File: src/rtl/issue_scoreboard.sv
// Registered decode/issue stage for a MIPS pipeline. It decodes the source
// registers, destination and result latency of each instruction. A countdown
// scoreboard holds back any instruction that reads a register whose
// multi-cycle result (load or mul/div) is not yet available.
module issue_scoreboard #(
    parameter int LOAD_LAT = 1,
    parameter int MUL_LAT  = 2,
    localparam int MAX_LAT = (LOAD_LAT > MUL_LAT) ? LOAD_LAT : MUL_LAT,
    localparam int CW      = (MAX_LAT < 1) ? 1 : $clog2(MAX_LAT + 1)
) (
    input  logic          clk,
    input  logic          rst_n,
    input  logic          in_valid,
    output logic          in_ready,
    input  logic [31:0]   in_ins,
    input  logic [31:0]   in_pc,
    input  logic          flush,
    output logic          out_valid,
    input  logic          out_ready,
    output logic [31:0]   out_ins,
    output logic [31:0]   out_pc,
    output logic [4:0]    out_dst,
    output logic          out_wr,
    output logic [CW-1:0] out_lat,
    output logic          stall
);

    localparam logic [CW-1:0] LAT_LOAD = CW'(LOAD_LAT);
    localparam logic [CW-1:0] LAT_MUL  = CW'(MUL_LAT);

    // Instruction fields
    logic [5:0] opcode;
    logic [5:0] funct;
    logic [4:0] rs;
    logic [4:0] rt;
    logic [4:0] rd;
    logic [4:0] hint;
    logic       mul_hint;

    assign opcode   = in_ins[31:26];
    assign rs       = in_ins[25:21];
    assign rt       = in_ins[20:16];
    assign rd       = in_ins[15:11];
    assign hint     = in_ins[10:6];
    assign funct    = in_ins[5:0];
    assign mul_hint = hint == 5'd2 || hint == 5'd3;

    // Raw decode results
    logic          use_rs;
    logic          use_rt;
    logic          dec_wr_raw;
    logic [4:0]    dec_dst_raw;
    logic [CW-1:0] dec_lat;

    // Final destination: a write to $0 is no write at all
    logic          dec_wr;
    logic [4:0]    dec_dst;

    // Handshake and hazard signals
    logic adv;
    logic hazard;
    logic accept;

    // Scoreboard counters; cnt_view[0] is a constant zero so that $0 never stalls
    logic [CW-1:0] cnt_reg  [1:31];
    logic [CW-1:0] cnt_view [0:31];

    // Decode source usage, destination and latency class from the instruction word
    always_comb begin
        use_rs      = 1'b0;
        use_rt      = 1'b0;
        dec_wr_raw  = 1'b0;
        dec_dst_raw = 5'd0;
        dec_lat     = '0;
        case (opcode)
            6'h00: begin
                use_rs      = 1'b1;
                use_rt      = 1'b1;
                dec_wr_raw  = 1'b1;
                dec_dst_raw = rd;
                case (funct)
                    6'h00, 6'h02, 6'h03: use_rs = 1'b0;          // shifts by immediate
                    6'h08: begin                                  // JR
                        use_rt     = 1'b0;
                        dec_wr_raw = 1'b0;
                    end
                    6'h09: use_rt = 1'b0;                         // JALR
                    6'h0C, 6'h0D: begin                           // SYSCALL / BREAK
                        use_rs     = 1'b0;
                        use_rt     = 1'b0;
                        dec_wr_raw = 1'b0;
                    end
                    6'h18, 6'h19, 6'h1A, 6'h1B: begin             // mul/div family
                        if (mul_hint) begin
                            dec_lat = LAT_MUL;
                        end
                    end
                    default: ;
                endcase
            end
            6'h01: begin                                          // REGIMM
                use_rs = 1'b1;
                if (rt == 5'b10001) begin
                    dec_wr_raw  = 1'b1;
                    dec_dst_raw = 5'd31;
                end
            end
            6'h02: ;                                              // J
            6'h03: begin                                          // JAL
                dec_wr_raw  = 1'b1;
                dec_dst_raw = 5'd31;
            end
            6'h04, 6'h05: begin                                   // BEQ / BNE
                use_rs = 1'b1;
                use_rt = 1'b1;
            end
            6'h06, 6'h07: use_rs = 1'b1;                          // BLEZ / BGTZ
            6'h08, 6'h09, 6'h0A, 6'h0B,
            6'h0C, 6'h0D, 6'h0E, 6'h0F: begin                     // ALU immediate / AUI
                use_rs      = 1'b1;
                dec_wr_raw  = 1'b1;
                dec_dst_raw = rt;
            end
            6'h20, 6'h21, 6'h23, 6'h24, 6'h25: begin              // loads
                use_rs      = 1'b1;
                dec_wr_raw  = 1'b1;
                dec_dst_raw = rt;
                dec_lat     = LAT_LOAD;
            end
            6'h28, 6'h29, 6'h2B: begin                            // stores
                use_rs = 1'b1;
                use_rt = 1'b1;
            end
            6'h10: begin                                          // COP0
                if (rs == 5'b00000) begin
                    dec_wr_raw  = 1'b1;
                    dec_dst_raw = rt;
                end else if (rs == 5'b00100) begin
                    use_rt = 1'b1;
                end
            end
            6'h1F: begin                                          // SPECIAL3
                use_rs      = 1'b1;
                use_rt      = 1'b1;
                dec_wr_raw  = 1'b1;
                dec_dst_raw = rt;
            end
            default: ;
        endcase
    end

    assign dec_wr  = dec_wr_raw && (dec_dst_raw != 5'd0);
    assign dec_dst = dec_wr ? dec_dst_raw : 5'd0;

    assign cnt_view[0] = '0;

    genvar gi;
    generate
        for (gi = 1; gi < 32; gi++) begin : g_cnt
            assign cnt_view[gi] = cnt_reg[gi];

            // Reload on a writing accept, otherwise count down while the pipe advances
            always_ff @(posedge clk or negedge rst_n) begin
                if (!rst_n) begin
                    cnt_reg[gi] <= '0;
                end else if (accept && dec_wr && dec_dst == 5'(gi)) begin
                    cnt_reg[gi] <= dec_lat;
                end else if (adv && cnt_reg[gi] != '0) begin
                    cnt_reg[gi] <= cnt_reg[gi] - 1'b1;
                end
            end
        end
    endgenerate

    assign adv      = !out_valid || out_ready;
    assign hazard   = (use_rs && rs != 5'd0 && cnt_view[rs] != '0) ||
                      (use_rt && rt != 5'd0 && cnt_view[rt] != '0);
    assign in_ready = adv && !hazard && !flush;
    assign accept   = in_valid && in_ready;
    assign stall    = in_valid && hazard;

    // Output register: load on accept, drop valid when consumed or flushed
    always_ff @(posedge clk or negedge rst_n) begin
        if (!rst_n) begin
            out_valid <= 1'b0;
            out_ins   <= 32'd0;
            out_pc    <= 32'd0;
            out_dst   <= 5'd0;
            out_wr    <= 1'b0;
            out_lat   <= '0;
        end else if (accept) begin
            out_valid <= 1'b1;
            out_ins   <= in_ins;
            out_pc    <= in_pc;
            out_dst   <= dec_dst;
            out_wr    <= dec_wr;
            out_lat   <= dec_lat;
        end else if (out_ready || flush) begin
            out_valid <= 1'b0;
        end
    end

endmodule
File: config.mk
export PLATFORM = ihp-sg13g2
export DESIGN_NAME = issue_scoreboard
export DESIGN_NICKNAME = d
export VERILOG_FILES = /design/src/rtl/issue_scoreboard.sv
export SDC_FILE = /design/constraint.sdc
export NUM_CORES = 1
export LEC_CHECK = 0
export BUFFER_PORTS_ARGS = -buffer_cell sg13g2_buf_2
export CORE_MARGIN = 35
export CORE_UTILIZATION = 50
export CTS_CLUSTER_DIAMETER = 30
export DETAILED_ROUTE_END_ITERATION = 8
export PLACE_DENSITY = 0.73
export SETUP_SLACK_MARGIN = 0.2
export SYNTH_ARGS = -nofsm -noshare
export SYNTH_HDL_FRONTEND = slang
export SYNTH_SLANG_ARGS = --single-unit
File: constraint.sdc
create_clock -name clk -period 3.2 [get_ports clk]
set_input_delay 0 -clock clk [delete_from_list [all_inputs] [get_ports clk]]
set_output_delay 0 -clock clk [all_outputs]
set_load 0.02 [all_outputs]
==> metrics <==
synthesized flop and latch total about 140; hold-critical path depth 5; Num CTS Buffers 49; GP Congestion 0.586; relative slew slack 0.825; Area growth syn-to-layout 26.7%; post-synth top area cell dfrbpq_1; GRT Resource Usage Total 0.0823; post_cts resized 0; die area 56,100 um^2; via count 6,747; worst min-delay path startpoint out_ready; reg2reg end cnt_reg[6]$_DFFE_PN0P_; Post-CTS Setup Repair Bufs 0; clock sinks 135; sum of buffers and inverters on the critical path 5; leakage power 0.747 uW; vias in the first global route about 7,000; Die Ht between 200 and 250 um; reg-to-reg startpoint cnt_reg[14]$_DFFE_PN0P_; # rows 43; drt wl/cell about 35 um; Max Fanout on Critical Path 8; worst-case clock buffer depth 3; final core occ 0.651; commonest non-fill, non-tap cells in the layout 146 x buf_2, 135 x mux2_1, 135 x dfrbpq_1; Hold EP cnt_reg[10]$_DFFE_PN0P_; Setup TNS 0 ns; initial antenna violation count 0; reg2reg path depth 10; CTS tree built; Max Clock Freq ~430 MHz; failing checks max-fanout violations; post-cts hold buffer count 63; slowest cell delay on critical path between 0.3 and 0.4 ns; Final HPWL DP 24,900 um; Post-Syn Nets 829; post-synthesis cell count 760; unrepaired setup endpoints after global routing no; Initial DRC Count 358; Final setup violation count 0; max-fanout violation count 1; synthesized area 13,900 um^2; synth warn 1; Initial Util 0.514; first-pass GRT wire length between 50,000 and 60,000 um; Max-Cap Viols 0; Post-Route WL 35,800 um; Well Taps 0; CP Class input port to primary output; peak supply drop 8.28 mV; PwrDens 307 nW/um^2; ANT nets after route 0; post-layout net count 1,099; Critical Path End Type primary output; commonest non-fill, non-tap cell in the layout buf_2; Port Buffers 143; total gr overflow 0; Final Hold Viols 0; Worst-path clk slew 0.03 ns; crit start category input port; share of layout cells above drive strength 1 0.222; max reg flops 62; period utilization 0.720; status finished with violations; syn_area_per_cell roughly 18 um^2; Die X 237 um; H-tree depth 5; Root Buffer buf_8; post-route minimum period between 2 and 2.5 ns; largest net degree at the start of global routing 17; final slew viol count 0; routed vias/inst approximately 6.5; Clk Latency, worst-skew pair roughly 0.37 ns; Critical Path AT 2.30 ns; Std-Cell Core Area 27,100 um^2; Worst Tran Pin Value ~0.44 ns; Filler Cell Count 1,214; reg2reg setup slack 1.11 ns; Hold Crit Class input port to register; post-synthesis sequential area ratio 0.475; DR pass1 iterations 4; Crit path required time 3.20 ns; ant diodes 0; Setup Skew around 0.011 ns; post-synth top area share 0.475; drt drc 0; Area contributors post-synth dfrbpq_1 48%, mux2_1 18%, o21ai_1 6.3%; cells along the critical path dlygate4sd3_1 -> buf_2 -> or4_1 -> nor2b_1 -> a221oi_1 -> nor3_1 -> a21o_1 -> buf_1 -> buf_1 -> and2_1 -> buf_2; IO Pins approximately 140; Critical-path top delay cell dlygate4sd3_1; cell family with most CP delay buffers and inverters; post-synth cell types 32
## how the worst max path moves through the flow
| stage | from | endpoint | slack (ns) | cells after the start |
|---|---|---|---|---|
| final | in_ins[26] | stall | 0.90 | 11 |
| after global routing | in_ins[26] | stall | 0.75 | 11 |
| after global placement | in_ins[26] | cnt_reg[7]$_DFFE_PN0P_ | 1.01 | 9 |
| after detailed placement | in_ins[26] | cnt_reg[7]$_DFFE_PN0P_ | 0.98 | 9 |
| after floorplan | in_ins[16] | out_lat[1]$_DFFE_PN0P_ | 1.58 | 11 |
| after CTS | in_ins[26] | stall | 0.90 | 11 |
## stage by stage
step                setup WS [ns]  power [uW]  hold slack [ns]  std cells  area, um^2
floorplan                    1.58        2940           0.0603        760       13900
global route                0.748        5570           0.0257       1035       17600
CTS                         0.903        5390          0.00695       1035       17600
finish                      0.897        5420           0.0241       1035       17600
global placement             1.01        3220            0.168        916       15100
detailed placement          0.980        3220            0.181        916       15100
## worst reg2reg max path, stage delays in order, from the launching register on
cell and delay, ns:
dfrbpq_1 0.20, or2_1 0.15, mux2_1 0.13, mux4_1 0.18, nor3_1 0.11, nor3_1 0.07, a21o_1 0.16, buf_1 0.21
buf_1 0.26, nor4_2 0.29, mux2_1 0.22
## layer usage
layer   vias to the layer above  wire, um  track usage
Metal1                     3310         -            -
Metal2                     3263     18100        0.198
Metal3                      172     16700        0.137
Metal4                        2      1050      0.00109
Metal5                        -        24            0
## cell type report
cell class | count | area [um^2] | share of cell area
clock buffer | 49 | 1500 | 0.0853
clock inverter | 7 | 38.1 | 0.00216
inverter | 49 | 267 | 0.0151
multi-input combinational | 516 | 6340 | 0.360
sequential | 135 | 6610 | 0.375
timing repair buffer | 279 | 2860 | 0.162
## synth_stat cells (all sizes together)
| master | n |
|---|---|
| a21oi | 19 |
| dfrbpq | 135 |
| a21o | 2 |
| and2 | 10 |
| or3 | 4 |
| nor2b | 10 |
| mux4 | 9 |
| nor4 | 10 |
| or2 | 14 |
| mux2 | 135 |
| buf | 60 |
| nand3b | 2 |
| a22oi | 3 |
| inv | 49 |
| nand3 | 8 |
| nand2 | 84 |
| nor2 | 36 |
| o21ai | 96 |
| nand4 | 5 |
| nor3 | 45 |
| nand2b | 8 |
| a221oi | 14 |
| or4 | 2 |
## power breakdown
group | switching (uW) | internal [uW]
clock | 645 | 1490
combinational | 382 | 310
sequential | 75.3 | 2520
total | 1100 | 4320
## kinds of logic after synthesis
logic type	Yosys count	synth area share
AO/OA/AOI/OAI	134	0.0945
buffers and inverters	109	0.0688
flip-flops	135	0.475
multiplexers	144	0.201
AND/OR/NAND/NOR	238	0.161
(Power assumes the default switching activity.)
